### src/rtl/run_sequencer_if.sv
// ---------------------------------------------------------------------------
// run_sequencer_if
// Bundles every non-clock signal of the run sequencer: run control (start),
// the program/data load stream, the CPU control pair (cpu_reset, cpu_pc), the
// ROM/RAM access port, the RAM dump stream and the status outputs.
//
// Modports:
//   master - the sequencer itself (drives load_ready, memory port, dump
//            stream and status; samples start, load stream, cpu_pc,
//            ram_rdata and dump_ready)
//   slave  - the surrounding system / host / testbench (the opposite side)
// ---------------------------------------------------------------------------
interface run_sequencer_if;

  // Run control
  logic        start;

  // Load stream (host -> sequencer)
  logic        load_valid;
  logic        load_ready;
  logic        load_sel;
  logic [15:0] load_addr;
  logic [15:0] load_data;
  logic        load_last;

  // CPU control
  logic        cpu_reset;
  logic [15:0] cpu_pc;

  // Shared ROM/RAM port
  logic        mem_own;
  logic        rom_we;
  logic        ram_we;
  logic [15:0] mem_addr;
  logic [15:0] mem_wdata;
  logic [15:0] ram_rdata;

  // Dump stream (sequencer -> host)
  logic        dump_valid;
  logic        dump_ready;
  logic [15:0] dump_addr;
  logic [15:0] dump_data;
  logic        dump_last;

  // Status
  logic        busy;
  logic        done;
  logic        timeout;
  logic [31:0] cycle_count;

  modport master (
    input  start, load_valid, load_sel, load_addr, load_data, load_last,
           cpu_pc, ram_rdata, dump_ready,
    output load_ready, cpu_reset, mem_own, rom_we, ram_we, mem_addr,
           mem_wdata, dump_valid, dump_addr, dump_data, dump_last,
           busy, done, timeout, cycle_count
  );

  modport slave (
    output start, load_valid, load_sel, load_addr, load_data, load_last,
           cpu_pc, ram_rdata, dump_ready,
    input  load_ready, cpu_reset, mem_own, rom_we, ram_we, mem_addr,
           mem_wdata, dump_valid, dump_addr, dump_data, dump_last,
           busy, done, timeout, cycle_count
  );

endinterface

### src/rtl/run_sequencer.sv
// ---------------------------------------------------------------------------
// run_sequencer
// Run controller for the Hack-style computer. One run is:
//   LOAD (stream program/data words into ROM/RAM) -> HOLD (CPU kept in reset
//   for RESET_CYCLES) -> RUN (CPU free-running until pc leaves the ROM or the
//   cycle limit is hit) -> DUMP (stream all of RAM out) -> DONE.
// Outside RUN the sequencer owns the memory port and holds the CPU in reset.
//
// Ports:
//   i_clk   - clock, all state on the rising edge
//   i_rst_n - asynchronous active-low reset, forces IDLE immediately
//   bus     - run_sequencer_if.master (load/dump streams, memory port,
//             CPU control and status)
// ---------------------------------------------------------------------------
module run_sequencer #(
  parameter int unsigned ROM_SIZE     = 1024,
  parameter int unsigned RAM_SIZE     = 1024,
  parameter int unsigned RESET_CYCLES = 2,
  parameter int unsigned MAX_CYCLES   = 65536
) (
  input  logic             i_clk,
  input  logic             i_rst_n,
  run_sequencer_if.master  bus
);

  localparam logic [2:0] S_IDLE = 3'd0;
  localparam logic [2:0] S_LOAD = 3'd1;
  localparam logic [2:0] S_HOLD = 3'd2;
  localparam logic [2:0] S_RUN  = 3'd3;
  localparam logic [2:0] S_DUMP = 3'd4;
  localparam logic [2:0] S_DONE = 3'd5;

  // 17-bit limits so a depth of 65536 still compares correctly against
  // 16-bit addresses.
  localparam logic [16:0] ROM_LIM   = 17'(ROM_SIZE);
  localparam logic [16:0] RAM_LIM   = 17'(RAM_SIZE);
  localparam logic [15:0] DUMP_LAST = 16'(RAM_SIZE - 1);
  localparam logic [15:0] HOLD_LAST = 16'(RESET_CYCLES - 1);
  localparam logic [31:0] RUN_LAST  = 32'(MAX_CYCLES - 1);

  logic [2:0]  r_state;
  logic [15:0] r_holdCnt;
  logic [15:0] r_dumpAddr;
  logic [31:0] r_cycleCount;
  logic        r_timeout;

  logic w_loadFire;
  logic w_romInRange;
  logic w_ramInRange;
  logic w_dumpFire;
  logic w_dumpLast;
  logic w_pcEnd;
  logic w_runLimit;

  assign w_loadFire   = (r_state == S_LOAD) & bus.load_valid;
  assign w_romInRange = {1'b0, bus.load_addr} < ROM_LIM;
  assign w_ramInRange = {1'b0, bus.load_addr} < RAM_LIM;
  assign w_dumpFire   = (r_state == S_DUMP) & bus.dump_ready;
  assign w_dumpLast   = (r_dumpAddr == DUMP_LAST);
  assign w_pcEnd      = {1'b0, bus.cpu_pc} >= ROM_LIM;
  assign w_runLimit   = (r_cycleCount == RUN_LAST);

  always_ff @(posedge i_clk or negedge i_rst_n) begin
    if (!i_rst_n) begin
      r_state      <= S_IDLE;
      r_holdCnt    <= '0;
      r_dumpAddr   <= '0;
      r_cycleCount <= '0;
      r_timeout    <= 1'b0;
    end else begin
      case (r_state)
        S_IDLE, S_DONE: begin
          // Run statistics of the previous run survive until the next start.
          if (bus.start) begin
            r_state      <= S_LOAD;
            r_cycleCount <= '0;
            r_timeout    <= 1'b0;
          end
        end
        S_LOAD: begin
          if (w_loadFire && bus.load_last) begin
            r_state   <= S_HOLD;
            r_holdCnt <= '0;
          end
        end
        S_HOLD: begin
          if (r_holdCnt == HOLD_LAST) begin
            r_state   <= S_RUN;
            r_holdCnt <= '0;
          end else begin
            r_holdCnt <= r_holdCnt + 16'd1;
          end
        end
        S_RUN: begin
          if (r_cycleCount != '1) begin
            r_cycleCount <= r_cycleCount + 32'd1;
          end
          // A program that ends on the same edge as the limit is a clean end.
          if (w_pcEnd) begin
            r_state    <= S_DUMP;
            r_timeout  <= 1'b0;
            r_dumpAddr <= '0;
          end else if (w_runLimit) begin
            r_state    <= S_DUMP;
            r_timeout  <= 1'b1;
            r_dumpAddr <= '0;
          end
        end
        S_DUMP: begin
          if (w_dumpFire) begin
            if (w_dumpLast) begin
              r_state    <= S_DONE;
              r_dumpAddr <= '0;
            end else begin
              r_dumpAddr <= r_dumpAddr + 16'd1;
            end
          end
        end
        default: r_state <= S_IDLE;
      endcase
    end
  end

  // Memory port mux: load stream in LOAD, dump pointer in DUMP.
  always_comb begin
    bus.mem_addr  = '0;
    bus.mem_wdata = '0;
    if (r_state == S_LOAD) begin
      bus.mem_addr  = bus.load_addr;
      bus.mem_wdata = bus.load_data;
    end else if (r_state == S_DUMP) begin
      bus.mem_addr = r_dumpAddr;
    end
  end

  // Out-of-range load words are still accepted; only the strobe is dropped.
  assign bus.rom_we      = w_loadFire & ~bus.load_sel & w_romInRange;
  assign bus.ram_we      = w_loadFire &  bus.load_sel & w_ramInRange;

  assign bus.load_ready  = (r_state == S_LOAD);
  assign bus.cpu_reset   = (r_state != S_RUN);
  assign bus.mem_own     = (r_state != S_HOLD) && (r_state != S_RUN);

  assign bus.dump_valid  = (r_state == S_DUMP);
  assign bus.dump_addr   = r_dumpAddr;
  assign bus.dump_data   = bus.ram_rdata;
  assign bus.dump_last   = (r_state == S_DUMP) & w_dumpLast;

  assign bus.busy        = (r_state != S_IDLE) && (r_state != S_DONE);
  assign bus.done        = (r_state == S_DONE);
  assign bus.timeout     = r_timeout;
  assign bus.cycle_count = r_cycleCount;

endmodule

### src/flat_wrapper.sv
// flat-port wrapper written by rule: the top's interface ports become plain ports
module run_sequencer_flat 
#(
  parameter int unsigned ROM_SIZE     = 1024,
  parameter int unsigned RAM_SIZE     = 1024,
  parameter int unsigned RESET_CYCLES = 2,
  parameter int unsigned MAX_CYCLES   = 65536
)
  (i_clk, i_rst_n, bus_start, bus_load_valid, bus_load_sel, bus_load_addr, bus_load_data, bus_load_last, bus_cpu_pc, bus_ram_rdata, bus_dump_ready, bus_load_ready, bus_cpu_reset, bus_mem_own, bus_rom_we, bus_ram_we, bus_mem_addr, bus_mem_wdata, bus_dump_valid, bus_dump_addr, bus_dump_data, bus_dump_last, bus_busy, bus_done, bus_timeout, bus_cycle_count);
  run_sequencer_if bus_i ();
  input  logic i_clk;
  input  logic i_rst_n;
  input wire logic [$bits(bus_i.start)-1:0] bus_start;
  input wire logic [$bits(bus_i.load_valid)-1:0] bus_load_valid;
  input wire logic [$bits(bus_i.load_sel)-1:0] bus_load_sel;
  input wire logic [$bits(bus_i.load_addr)-1:0] bus_load_addr;
  input wire logic [$bits(bus_i.load_data)-1:0] bus_load_data;
  input wire logic [$bits(bus_i.load_last)-1:0] bus_load_last;
  input wire logic [$bits(bus_i.cpu_pc)-1:0] bus_cpu_pc;
  input wire logic [$bits(bus_i.ram_rdata)-1:0] bus_ram_rdata;
  input wire logic [$bits(bus_i.dump_ready)-1:0] bus_dump_ready;
  output wire logic [$bits(bus_i.load_ready)-1:0] bus_load_ready;
  output wire logic [$bits(bus_i.cpu_reset)-1:0] bus_cpu_reset;
  output wire logic [$bits(bus_i.mem_own)-1:0] bus_mem_own;
  output wire logic [$bits(bus_i.rom_we)-1:0] bus_rom_we;
  output wire logic [$bits(bus_i.ram_we)-1:0] bus_ram_we;
  output wire logic [$bits(bus_i.mem_addr)-1:0] bus_mem_addr;
  output wire logic [$bits(bus_i.mem_wdata)-1:0] bus_mem_wdata;
  output wire logic [$bits(bus_i.dump_valid)-1:0] bus_dump_valid;
  output wire logic [$bits(bus_i.dump_addr)-1:0] bus_dump_addr;
  output wire logic [$bits(bus_i.dump_data)-1:0] bus_dump_data;
  output wire logic [$bits(bus_i.dump_last)-1:0] bus_dump_last;
  output wire logic [$bits(bus_i.busy)-1:0] bus_busy;
  output wire logic [$bits(bus_i.done)-1:0] bus_done;
  output wire logic [$bits(bus_i.timeout)-1:0] bus_timeout;
  output wire logic [$bits(bus_i.cycle_count)-1:0] bus_cycle_count;
  assign bus_i.start = bus_start;
  assign bus_i.load_valid = bus_load_valid;
  assign bus_i.load_sel = bus_load_sel;
  assign bus_i.load_addr = bus_load_addr;
  assign bus_i.load_data = bus_load_data;
  assign bus_i.load_last = bus_load_last;
  assign bus_i.cpu_pc = bus_cpu_pc;
  assign bus_i.ram_rdata = bus_ram_rdata;
  assign bus_i.dump_ready = bus_dump_ready;
  assign bus_load_ready = bus_i.load_ready;
  assign bus_cpu_reset = bus_i.cpu_reset;
  assign bus_mem_own = bus_i.mem_own;
  assign bus_rom_we = bus_i.rom_we;
  assign bus_ram_we = bus_i.ram_we;
  assign bus_mem_addr = bus_i.mem_addr;
  assign bus_mem_wdata = bus_i.mem_wdata;
  assign bus_dump_valid = bus_i.dump_valid;
  assign bus_dump_addr = bus_i.dump_addr;
  assign bus_dump_data = bus_i.dump_data;
  assign bus_dump_last = bus_i.dump_last;
  assign bus_busy = bus_i.busy;
  assign bus_done = bus_i.done;
  assign bus_timeout = bus_i.timeout;
  assign bus_cycle_count = bus_i.cycle_count;
  run_sequencer #(.ROM_SIZE(ROM_SIZE), .RAM_SIZE(RAM_SIZE), .RESET_CYCLES(RESET_CYCLES), .MAX_CYCLES(MAX_CYCLES)) u_core (.i_clk(i_clk), .i_rst_n(i_rst_n), .bus(bus_i));
endmodule
### config.mk
export PLATFORM = asap7
export DESIGN_NAME = run_sequencer_flat
export DESIGN_NICKNAME = d
export VERILOG_FILES = /design/src/rtl/run_sequencer_if.sv /design/src/rtl/run_sequencer.sv /design/src/flat_wrapper.sv
export SDC_FILE = /design/constraint.sdc
export NUM_CORES = 1
export LEC_CHECK = 0
export BUFFER_PORTS_ARGS = -buffer_cell BUFx2_ASAP7_75t_R
export CORE_MARGIN = 2
export CORE_UTILIZATION = 51
export CORNER = TC
export DETAILED_ROUTE_END_ITERATION = 7
export HOLD_SLACK_MARGIN = 6.0
export PLACE_DENSITY_LB_ADDON = 0.05
export SYNTH_ARGS = -nofsm -noshare
export SYNTH_HDL_FRONTEND = slang
export SYNTH_SLANG_ARGS = --single-unit
### constraint.sdc
# times in ps, capacitances in fF
create_clock -name i_clk -period 460 [get_ports i_clk]
set_clock_uncertainty 10 [all_clocks]
set_input_delay 69 -clock i_clk [delete_from_list [all_inputs] [get_ports i_clk]]
set_output_delay 69 -clock i_clk [all_outputs]
set_load 1 [all_outputs]
# Yosys cells after proc, flatten, opt, wreduce, memory -nomap -nowiden
# Cells that the tools add are included.
# Widths: inputs -> output; s select.
dict set report op_classes {
  n_addsub 3
  magnitude_cmp 2
  eq_ne 19
  muxes 26
  bitwise 8
  reduce_logical 14
}
# operator count
set ops {}
lappend ops {{$mux 16} 9}
lappend ops {{$mux 32} 2}
lappend ops {{$pmux 16 s2} 2}
lappend ops {{$pmux 32 s2} 1}
lappend ops {{$add 16x1->16 const B} 2}
lappend ops {{$add 32x1->32 const B} 1}
lappend ops {{$eq 32x16->1 const B} 1}
lappend ops {{$ne 32x32->1 const B} 1}
lappend ops {{$mux 3} 7}
lappend ops {{$eq 16x1->1 const B} 1}
lappend ops {{$eq 16x10->1 const B} 1}
lappend ops {{$ge 16x11->1 const B} 1}
lappend ops {{$lt 16x11->1 const B} 1}
lappend ops {{$pmux 3 s5} 1}
lappend ops {{$ne 2x1->1 const B} 5}
lappend ops {{$reduce_and 3->1} 3}
lappend ops {{$and 1x1->1} 7}
lappend ops {{$eq 3x2->1 const B} 2}
lappend ops {{$eq 3x3->1 const B} 2}
lappend ops {{$ne 3x2->1 const B} 2}
lappend ops {{$reduce_and 6->1} 1}
lappend ops {{$reduce_bool 2->1} 3}
lappend ops {{$eq 3x1->1 const B} 1}
lappend ops {{$logic_and 1x1->1} 3}
lappend ops {{other kinds (10)} 12}
dict set report totals {
  ff_bits 68
}

# Longest topological paths before layout
# Gate-level depths: netlist (run 1).
dict set report logic_depth {
  ltp_word 5
  mapped_depth 8
  depth_no_buf 7
}

# Least setup slack after synthesis (run 1)
# Ideal clock, no wire load.
dict set report synth_path {
  kind {register to register}
  start {register u_core.r_cycleCount[25] (netlist: u_core.bus.cycle_count[25])}
  end {register u_core.r_cycleCount[12] (netlist: u_core.bus.cycle_count[12])}
  setup_time_ps 28.0
  t_arrival_ps 320.8
  path_slack_ps 101.2
  path_stages_with_launch 8
  synth_period_minus_slack_ps 358.8
  path_cell_list {DFFASRHQNx1 > OR4x1 > OR5x2 > OR3x2 > OAI21x1 > BUFx6f > NOR2x2 > OAI21x1}
}
dict set report synth_via {
  elab_chain_cells 3
}
# element line
set synth_rtl {}
lappend synth_rtl {{start: declaration} run_sequencer.sv:44} ;# logic [31:0] r_cycleCount;
lappend synth_rtl {{start signal: assignment} run_sequencer.sv:96} ;# r_cycleCount <= r_cycleCount + 32'd1;
lappend synth_rtl {{$ne 32x32->1} run_sequencer.sv:95} ;# if (r_cycleCount != '1) begin
lappend synth_rtl {{$ne 2x1->1 (no source line)} n/a}
lappend synth_rtl {{$reduce_and 3->1 (no source line)} n/a}
# Every way passes these cells.
# A chain may end at the register's enable or synchronous reset.

# Worst setup path after layout (run 1)
dict set report layout_path {
  start {register u_core.r_state[0]}
  end {output bus_mem_addr[15]}
}
dict set report layout_via {
  elab_chain_cells 3
  elab_cells_between_ends 4
  cone_classes {eq/ne (2); mux (2)}
}
# element line
set layout_rtl {}
lappend layout_rtl {{start: declaration} run_sequencer.sv:41} ;# logic [2:0] r_state;
lappend layout_rtl {{start signal: assignment} run_sequencer.sv:65} ;# r_state <= S_IDLE;
lappend layout_rtl {{start signal: assignment} run_sequencer.sv:75} ;# r_state <= S_LOAD;
lappend layout_rtl {{start signal: assignment} run_sequencer.sv:82} ;# r_state <= S_HOLD;
lappend layout_rtl {{$eq 3x3->1} run_sequencer.sv:131} ;# end else if (r_state == S_DUMP) begin
lappend layout_rtl {{$mux 16} run_sequencer.sv:131}
lappend layout_rtl {{$mux 16 (*)} run_sequencer.sv:128} ;# if (r_state == S_LOAD) begin
lappend layout_rtl {{end: declaration} flat_wrapper.sv:27} ;# output wire logic [$bits(bus_i.mem_addr)-1:0] bus_mem_addr;
# Mark *: on every way between the ends. The rest lies on a longest branch, timed or not.

==> run summary, run 1 <==
The number of failing setup endpoints in the final timing report is 0. The number of gates given a new drive strength after cts came out at 1. Row generation in the floorplan step produced ~40 rows. The final non-filler cell total is 772.

Setup repair after global routing left no endpoint under its margin. The peak per-stage delay on the critical path came out at around 82 ps. The remaining routing DRC violations came out at 0. The sequential area share after synthesis is between 30 and 40%. The detail route stage leaves a number of antenna-violating nets equal to 0.

After synthesis the netlist holds a flip-flop and latch count of between 60 and 70. The number of sinks driven by the clock tree came out at between 60 and 70. The worst hold path belongs to the class in2reg. The worst setup path is captured at a primary output. The floorplan step defined a die boundary enclosing ~240 sq um.

The detailed-placement wirelength estimate came out at about 1.3 mm. By startpoint and endpoint, the worst setup path is classified as reg2out. The tree is rooted in a BUFx4_ASAP7_75t_R. The top cell type's share of synthesized area came out at just under 40%. The time the final worst path needs with I/O delays and setup is around 440 ps.

The hold-critical path depth came out at 3. The number of violations reported at the end of detailed-routing iteration 0 is 138. In this run, distinct cell masters in the synthesized netlist total 39.

The number of port buffers is around 130. Sorting the synthesized cells by how often they occur yields DFFASRHQNx1_ASAP7_75t_R, INVx1_ASAP7_75t_R, AND2x2_ASAP7_75t_R. The vertical die dimension came out at 15.37 um. The worst reg2reg path depth came out at 7. The worst path arrival time is between 300 and 400 ps. Buffers inserted during clock tree synthesis total 9. The diode insertion count for antenna repair came out at 0. 177 I/O pins were placed.

The clock slew seen by the registers of the worst setup and hold paths came out at ~23 ps. The critical path goes through INVx2 -> OR3x1 -> INVx1 -> BUFx3 -> AND2x2 -> AO21x1 -> BUFx2. The final cycle utilization of the critical path came out at a little over nine tenths. The first global-routing pass estimated roughly 2.6 mm of wire. The total negative slack for setup checks is 0 ps. The hold violation count in the final report came to 0. The run finished with clean final reports. The maximum fanout count along the critical path came out at 26. The worst-margin pin slew is roughly 240 ps. The total count of max-transition violations in the final report is 0.

The share of synthesized registers carrying an async set or reset came out at 100.0%. The via count of the first global-routing pass is about 5,000. The total congestion overflow after global routing came out at 0. The gate count of the mapped netlist is approximately 500. The placeable core area is around 120 sq um. The total length of routed wires is ~1.7 mm.

After detailed routing, the average wire length per cell comes to 2.201 um. Ranked by total cell area, the synthesized netlist is headed by DFFASRHQNx1_ASAP7_75t_R, OAI21x1_ASAP7_75t_R, AND2x2_ASAP7_75t_R. Including well taps, the total number of placed cells is about 760. The areal power density over the cells came out at between 7000 and 8000 nW/um^2. The overall die width came out at about 15 um. The finished cells cover a little over 80 sq um.

The number of vias in the routed layout is ~5,600. The standby leakage power came out at 65.64 nW. The share of cells above drive strength 1 is between 30 and 40%. The worst setup path is launched from a flop. In the synthesized netlist the dominant register cell turns out to be DFFASRHQNx1_ASAP7_75t_R. The layout overhead on the synthesized area came out at 22.44%. The overall track demand over capacity in global routing is under 10%. The cell area that synthesis handed to floorplanning was around 66 sq um. The final design utilization came out at 64.64%.

TritonCTS built the clock tree. The maximum clock insertion buffer count is 2. The starting density of the core is between 50% and 60%. Hold is met by ~24 ps. The relative slew slack came out at 26.11%. The number of buffers inserted by hold repair at cts came out at 0. The first-pass iteration count of the detailed router came out at 5. The per-cell via count in the routed design is about 7.3. After detailed placement, the total cell area comes to just under 80 sq um.

The number of post-CTS setup repair buffers is 0. The upper clock frequency limit is roughly 2300 MHz. The worst vdd rail ir drop is 3958 uV.

Each instance of the synthesized netlist takes up on average around 0.13 sq um. The biggest area contributor in the post-synthesis netlist is DFFASRHQNx1_ASAP7_75t_R. Entering global routing, the biggest net connects just under 70 pins. The H-tree level count is 3. The data required time of the critical path came out at between 300 and 400 ps. At the end of routability-driven placement, the weighted congestion stood at roughly 0.56. The max-capacitance violation count came out at 0. The net count of the finished layout came out at roughly 760. The warning count from the yosys run is 1. The cell type of the slowest stage on the worst timing path is DFFASRHQNx1_ASAP7_75t_R. DFFASRHQNx1_ASAP7_75t_R is the most common cell in the netlist. The clock latency on the worst-skew pair is roughly 65 ps.
sequential cells by signal, summed over array words and instances (netlist names):
register,count
u_core.bus.cycle_count,32
u_core.bus.dump_addr,16
u_core.bus.timeout,1
u_core.r_holdCnt,16
u_core.r_state,3
logic make-up after synthesis:
group,Yosys count,synth area share [%]
AND/OR/NAND/NOR,200,29.13
other,1,0.06631
AO/OA/AOI/OAI,122,20.76
buffers and inverters,102,9.019
flip-flops,68,39.08
XOR/XNOR,8,1.945
area by class of cell:
class / instances / area, sq um
fillers: 682 / 44.18
multi-input cells: 330 / 34.19
flip-flops and latches: 68 / 25.78
repair buffers: 142 / 10.59
inverters: 66 / 2.989
tie cells: 68 / 2.974
well taps: 82 / 2.391
clock buffers: 12 / 1.502
clock inverters: 4 / 0.3499
where the power goes:
group / switching (mW) / internal (mW) / total, mW
clock: 0.0680 / 0.0647 / 0.133
sequential: 0.0229 / 0.126 / 0.149
combinational: 0.192 / 0.150 / 0.342
layer usage:
metal / routed length (um) / global-route usage (%) / vias to the layer above
M3: 815 / 17.35 / 436
M5: 103 / 3.326 / 2
M6: 0 / 0.05230 / 0
M4: 220 / 4.708 / 118
M2: 560 / 17.31 / 3002
M1: - / - / 2073
M7: 0 / 0 / -
worst max-delay path: cells and delay by family, from the launching register on:
kind | cells | cell delay [ps]
and+or+nand+nor | 2 | 91
DFF | 1 | 82
buffers and inverters | 4 | 106
AOI/OAI and AO/OA | 1 | 16
layout by cell type (no fill, tap or decap), drive strengths merged, types with 24 or more instances in the layout:
cell type,netlist,final
OA21,24,24
OAI21,29,29
BUF,36,154
TIEHI,1,68
INV,66,70
OR3,37,37
OR4,31,31
AND2,36,36
DFFASRHQN,68,68
through the flow:
step | setup slack (ps) | total power, mW
detailed placement | 49.53 | 0.4942
CTS | 20.79 | 0.6258
floorplan | 101.2 | 0.4141
global placement | 52.99 | 0.4896
finish | 18.10 | 0.6236
global route | 5.530 | 0.6490
final timing paths:
check                                                  end  slack [ps]                 startpoint
worst max-delay path                      bus_mem_addr[15]          18          u_core.r_state[0]
worst min-delay path                  u_core.r_holdCnt[15]          24              bus_load_last
worst max register to register     u_core.bus.dump_addr[4]          46          u_core.r_state[0]
worst min register to register   u_core.bus.cycle_count[6]          50  u_core.bus.cycle_count[6]
max in group asynchronous        u_core.bus.cycle_count[3]         344                    i_rst_n
min in group asynchronous       u_core.bus.cycle_count[10]          31                    i_rst_n
(Power assumes the default switching activity.)
==> run 2, diff against run 1 <==
--- a/config.mk
+++ b/config.mk
@@ -7,11 +7,12 @@
 export LEC_CHECK = 0
 export BUFFER_PORTS_ARGS = -buffer_cell BUFx2_ASAP7_75t_R
 export CORE_MARGIN = 2
-export CORE_UTILIZATION = 51
+export CORE_UTILIZATION = 30
 export CORNER = TC
 export DETAILED_ROUTE_END_ITERATION = 7
 export HOLD_SLACK_MARGIN = 6.0
 export PLACE_DENSITY_LB_ADDON = 0.05
+export REMOVE_ABC_BUFFERS = 1
 export SYNTH_ARGS = -nofsm -noshare
 export SYNTH_HDL_FRONTEND = slang
 export SYNTH_SLANG_ARGS = --single-unit
==> run summary, run 2 (synthesized netlist as in run 1, its figures left out) <==
The via count of the first global-routing pass came to 5,064 (was 5,097). The final weighted congestion in routability-driven placement is 0.5588 (was 0.5559). The overall die width came out at 18.83 um (was 15.37 um). The clock latency on the worst-skew pair is 65 ps (about the same). The net switching power of the design is 0.2799 mW (was 0.2829 mW).

The starting density of the core is 30.69% (was 52.80%). Highest-count cells in the layout ignoring fill and taps: BUFx2_ASAP7_75t_R, DFFASRHQNx1_ASAP7_75t_R, TIEHIx1_ASAP7_75t_R (unchanged). The time the final worst path needs with I/O delays and setup is 434.6 ps (was 441.9 ps). The areal power density over the cells came out at 7654 nW/um^2 (was 7721 nW/um^2). The detailed-placement wirelength estimate came to 1.398 mm (was 1.321 mm). The switching part of the total is 44.82% (was 45.36%). The post-place setup slack came out at 40.28 ps (was 49.53 ps).

The most common library cell in the layout ignoring fill and taps is BUFx2_ASAP7_75t_R (unchanged). The number of post-CTS setup repair buffers is 0 (unchanged). The maximum number of pins on one net before global-route repair is 69 (unchanged). The cell-internal power came out at 0.3445 mW (was 0.3406 mW).

The number of failing setup endpoints in the final timing report was 0 (unchanged). The number of sinks driven by the clock tree came out at 68 (unchanged). The share of cells above drive strength 1 was 37.28% (was 37.25%). The combinational power share came out at 54.9% (was 54.8%). The total placed instance area was 79.68 sq um (was 78.89 sq um).

The flip-flop and latch area is 25.78 sq um (unchanged). The number of top-level pins is 177 (unchanged). The number of port buffers was 134 (unchanged).

The number of vias in the routed layout is 5,560 (was 5,631). The worst-case setup margin in the final layout is 25.37 ps (was 18.10 ps). The standby leakage power is 65.55 nW (was 65.64 nW). The total power came out at 0.6245 mW (was 0.6236 mW). The placeable core area came out at 214.9 sq um (was 124.9 sq um).

The max-capacitance violation count is 0 (unchanged). The layout overhead on the synthesized area is 23.70% (was 22.44%). The hold violation count in the final report is 0 (unchanged). The worst-margin pin slew came out at 164.7 ps (was 236.4 ps).

The category of the worst setup path launch point is a flop (unchanged). The relative slew slack is 48.53% (was 26.11%). The worst min-delay path class is in2async (was in2reg). The worst path arrival time was 356 ps (was 363 ps). The total length of routed wires came out at 1.845 mm (was 1.699 mm).

Result of the run: finished, final reports clean (unchanged). The clock network fraction of total power was 21.3% (about the same). The H-tree level count came out at 3 (unchanged). The diode insertion count for antenna repair came out at 0 (unchanged). The number of routed nets with antenna violations is 0 (unchanged).

The kind of end point of the critical path is a primary output (unchanged). The maximum fanout count along the critical path came out at 24 (was 26). The average detailed-routed wire length per instance is 2.306 um (was 2.201 um). The first-pass iteration count of the detailed router came to 4 (was 5). The number of gates given a new drive strength after cts came out at 0 (was 1).

The number of violations reported at the end of detailed-routing iteration 0 was 165 (was 138). The final cycle utilization of the critical path is 94.48% (was 96.07%). The area of the multi-input gates is 34.19 sq um (unchanged). The die area came out at 354.5 sq um (was 236.3 sq um). The flip-flop count of the largest register, all copies and words added came out at 32 (unchanged). The number of fill cells is 1,150 (was 682).

The root buffer selected by CTS is BUFx4_ASAP7_75t_R (unchanged). The number of buffers created by CTS is 9 (unchanged). The clock slew seen by the registers of the worst setup and hold paths is 24 ps (was 23 ps). The per-cell via count in the routed design came out at 6.950 (was 7.294). The total congestion overflow after global routing came out at 0 (unchanged). Setup repair after global routing missed its margin: false (unchanged). The data required time of the critical path came out at 381 ps (about the same). The number of buffers inserted by hold repair at cts was 0 (unchanged). The upper clock frequency limit was 2301 MHz (was 2263 MHz).

The final design instance area without fill came to 81.59 sq um (was 80.76 sq um). The vertical die dimension is 18.83 um (was 15.37 um). The clock tree from TritonCTS is done (unchanged). The wire length of the first global-routing pass is 2.804 mm (was 2.637 mm). The maximum clock insertion buffer count is 2 (unchanged). The overall track demand over capacity in global routing is 6.108% (was 8.706%).

The net count of the finished layout came out at 758 (was 756). The total count of max-transition violations in the final report came out at 0 (unchanged). The remaining routing DRC violations came to 0 (unchanged). The number of rows in the core area is 54 (was 41).

The type of the setup path with the least slack is reg2out (unchanged). The sequential fraction of design power is 23.8% (was 23.9%). The worst vdd rail ir drop is 2291 uV (was 3958 uV).
run 2: changes by cell type in the layout (fill, tap and decap cells not counted), sizes merged:
cell  delta
BUF      +4
INV      -2
run 2: worst max-delay path, cell delays in order, from the launching register on:
cell	delay [ps]
DFFASRHQNx1_ASAP7_75t_R	86
INVx1_ASAP7_75t_R	21
OR3x1_ASAP7_75t_R	39
INVx1_ASAP7_75t_R	79
AND2x2_ASAP7_75t_R	43
BUFx2_ASAP7_75t_R	20
run 2: path summary, 6_finish.rpt:
check,slack [ps],endpoint,start,depth (start not counted)
min in group i_clk,26,u_core.r_holdCnt[15],bus_load_valid,3
worst max-delay path,25,bus_mem_wdata[0],u_core.r_state[2],5
worst min register to register,50,u_core.bus.cycle_count[6],u_core.bus.cycle_count[6],1
worst min-delay path,12,u_core.bus.cycle_count[6],i_rst_n,2
worst max register to register,48,u_core.bus.dump_addr[9],u_core.r_state[0],7
max in group asynchronous,378,u_core.bus.dump_addr[8],i_rst_n,2
run 2: final cells by class:
| class | count | share of cell area, % |
|---|---|---|
| multi-input cells | 330 | 41.90 |
| flip-flops and latches | 68 | 31.59 |
| repair buffers | 144 | 13.12 |
| well taps | 108 | 3.860 |
| inverters | 66 | 3.645 |
| tie cells | 68 | 3.645 |
| clock buffers | 14 | 2.019 |
| clock inverters | 2 | 0.2144 |
run 2: power groups by stage:
stage | clock network (mW) | registers [mW] | logic [mW]
3_5_place_dp | 0 | 0.153 | 0.345
6_report | 0.133 | 0.149 | 0.343
5_1_grt | 0.142 | 0.150 | 0.365
4_1_cts | 0.136 | 0.149 | 0.345
3_3_place_gp | 0 | 0.152 | 0.343
2_1_floorplan | 0 | 0.153 | 0.238
run 2: metal layers:
layer  track usage, %  routed length, um
M7                  0                  0
M6             0.3393                 11
M5              1.687                 63
M4              3.986                246
M3              10.73                788
M2              13.56                736
run 2: per-stage QoR:
stage	hold slack, ps	setup TNS, ps	utilization, %	std cells
5_1_grt	11.42	0	37.96	800
3_5_place_dp	51.23	0	37.07	783
3_3_place_gp	51.16	0	37.07	783
4_1_cts	18.52	0	37.92	799
2_1_floorplan	37.84	-72.63	-	532
6_report	11.62	0	37.96	800
==> run 3, diff against run 2 <==
--- a/config.mk
+++ b/config.mk
@@ -5,6 +5,7 @@
 export SDC_FILE = /design/constraint.sdc
 export NUM_CORES = 1
 export LEC_CHECK = 0
+export ABC_CLOCK_PERIOD_IN_PS = 485
 export BUFFER_PORTS_ARGS = -buffer_cell BUFx2_ASAP7_75t_R
 export CORE_MARGIN = 2
 export CORE_UTILIZATION = 30
==> constraint.sdc (replaced) <==
# times in ps, capacitances in fF
create_clock -name i_clk -period 485 [get_ports i_clk]
set_clock_uncertainty 10 [all_clocks]
set_input_delay 72.75 -clock i_clk [delete_from_list [all_inputs] [get_ports i_clk]]
set_output_delay 72.75 -clock i_clk [all_outputs]
set_load 1 [all_outputs]
==> run summary, run 3 (synthesized netlist as in run 1, its figures left out) <==
The layout overhead on the synthesized area is 22.90% (was 23.70%). The overall track demand over capacity in global routing came to 6.171% (was 6.108%). The clock slew seen by the registers of the worst setup and hold paths was 24 ps (about the same).

The remaining routing DRC violations came out at 0 (unchanged). The total negative slack for setup checks came out at 0 ps (unchanged). The diode insertion count for antenna repair is 0 (unchanged). The type of the setup path with the least slack is reg2out (unchanged). The total count of max-transition violations in the final report came out at 0 (unchanged). The wire length of the first global-routing pass came to 2.826 mm (was 2.804 mm). The number of routed nets with antenna violations is 0 (unchanged).

The overall die width came out at 18.83 um (unchanged). The worst-margin pin slew came out at 208.8 ps (was 164.7 ps). The H-tree level count came out at 3 (unchanged). Highest-count cells in the layout ignoring fill and taps: BUFx2_ASAP7_75t_R, DFFASRHQNx1_ASAP7_75t_R, TIEHIx1_ASAP7_75t_R (unchanged).

Setup repair after global routing missed its margin: false (unchanged). The worst vdd rail ir drop is 2206 uV (was 2291 uV). The flip-flop count of the largest register, all copies and words added came to 32 (unchanged).

The number of buffers created by CTS came to 9 (unchanged). The vertical die dimension came out at 18.83 um (unchanged). The number of buffers inserted by hold repair at cts is 0 (unchanged).

The standby leakage power came out at 64.69 nW (was 65.55 nW). The max-capacitance violation count came to 0 (unchanged). The upper clock frequency limit came out at approximately 2200 MHz.

The time the final worst path needs with I/O delays and setup is about 450 ps. The cell type of the slowest stage on the worst timing path is DFFASRHQNx1_ASAP7_75t_R (unchanged). The maximum clock insertion buffer count came out at 2 (unchanged). The hold-critical path depth is 3. The number of failing setup endpoints in the final timing report is 0 (unchanged). The areal power density over the cells came out at 7036 nW/um^2 (was 7654 nW/um^2).

The final cycle utilization of the critical path came out at roughly 93%. The category of the worst setup path launch point was a flop (unchanged). The number of port buffers came to 134 (unchanged). The die area is 354.5 sq um (unchanged). The number of gates given a new drive strength after cts came to 0 (unchanged). The total length of routed wires came out at 1.857 mm (was 1.845 mm). The worst path arrival time came out at 367 ps (was 356 ps). The number of post-CTS setup repair buffers is 0 (unchanged). The hold violation count in the final report is 0 (unchanged). The via count of the first global-routing pass came out at 5,014 (was 5,064). The worst reg2reg path depth is 7 (unchanged). The most common library cell in the layout ignoring fill and taps is BUFx2_ASAP7_75t_R (unchanged).

The maximum number of pins on one net before global-route repair is 44 (was 69). The peak per-stage delay on the critical path is 85 ps (was 86 ps). The starting density of the core came to 30.69% (unchanged). The total congestion overflow after global routing came out at 0 (unchanged). The net count of the finished layout came out at 756 (was 758).

The number of rows in the core area is 54 (unchanged). The start of the worst register-to-register path is u_core.r_state[0] (unchanged). The maximum fanout count along the critical path came out at 26 (was 24). The clock latency on the worst-skew pair is 65 ps (about the same). The total power is 0.5704 mW (was 0.6245 mW). The worst min-delay path class is in2reg (was in2async).

The relative slew slack was 34.76% (was 48.53%). The per-cell via count in the routed design came out at 6.816 (was 6.950). Result of the run: finished, final reports clean (unchanged). The detailed-placement wirelength estimate is 1.423 mm (was 1.398 mm).

The clock tree from TritonCTS is done (unchanged). The source of the critical timing path is u_core.r_state[0] (was u_core.r_state[2]). The share of cells above drive strength 1 came to 37.10% (was 37.28%).

The data required time of the critical path came out at 402 ps (was 381 ps). The number of violations reported at the end of detailed-routing iteration 0 came to 157 (was 165). The number of sinks driven by the clock tree was 68 (unchanged). The number of vias in the routed layout is 5,439 (was 5,560). Worst-path cell chain: INVx2 -> OR3x1 -> INVx1 -> BUFx3 -> AND2x2 -> AO21x1 -> BUFx2 (was INVx1 -> OR3x1 -> INVx1 -> AND2x2 -> BUFx2).

In this run the most critical hold path is launched from bus_load_last. The average detailed-routed wire length per instance is 2.327 um (was 2.306 um). The first-pass iteration count of the detailed router is 4 (unchanged).

The placeable core area came out at 214.9 sq um (unchanged). The kind of end point of the critical path is a primary output (unchanged). The final weighted congestion in routability-driven placement came to 0.5608 (was 0.5588).

The number of top-level pins came out at 177 (unchanged). The root buffer selected by CTS was BUFx4_ASAP7_75t_R (unchanged).
==> run 3: layout make-up <==
| class | instances | area, sq um |
|---|---|---|
| fillers | 1151 | 133.9 |
| multi-input cells | 330 | 34.19 |
| tie cells | 68 | 2.974 |
| well taps | 108 | 3.149 |
| repair buffers | 142 | 10.53 |
| clock inverters | 6 | 0.4811 |
| flip-flops and latches | 68 | 25.78 |
| clock buffers | 10 | 0.9914 |
| inverters | 66 | 2.974 |
==> run 3: worst paths after layout <==
| path | slack (ps) | endpoint |
|---|---|---|
| setup / recovery | 35 | bus_mem_addr[15] |
| hold / removal | 30 | u_core.r_holdCnt[15] |
| setup reg to reg | 63 | u_core.bus.dump_addr[4] |
| hold reg to reg | 51 | u_core.bus.dump_addr[8] |
| max in group asynchronous | 320 | u_core.bus.cycle_count[9] |
| min in group asynchronous | 32 | u_core.bus.cycle_count[5] |
==> run 3: power by group <==
group | total (mW) | switching, mW | internal [mW] | leakage (nW)
combinational | 0.322 | 0.180 | 0.141 | 53.3
clock | 0.107 | 0.0662 | 0.0408 | 1.68
sequential | 0.142 | 0.0219 | 0.120 | 9.73
==> run 3: metrics by stage <==
step           instance area [sq um]  hold WS (ps)  utilization (%)  worst slack, ps  instances
2_1_floorplan                  65.92         41.59                -            4.486        532
3_3_place_gp                   79.59         51.04            37.03            64.32        782
3_5_place_dp                   79.59         51.01            37.03            62.32        782
4_1_cts                        81.06         27.11            37.72            35.12        798
5_1_grt                        81.06         26.02            37.72            16.63        798
6_report                       81.06         29.90            37.72            34.96        798
==> run 3: worst max-delay path: cells and delay by family (launching register included) <==
family,cells,cell delay (ps)
compound gates,1,16
flops,1,85
buf+inv,4,105
simple gates,2,91
==> run 3: routing by layer <==
metal | wire, um | vias up | GRT usage [%]
M3 | 787 | 296 | 10.70
M2 | 757 | 2973 | 13.70
M7 | 0 | - | 0
M1 | - | 2073 | -
M4 | 234 | 83 | 4.202
M6 | 11 | 0 | 0.3393
M5 | 66 | 14 | 1.721
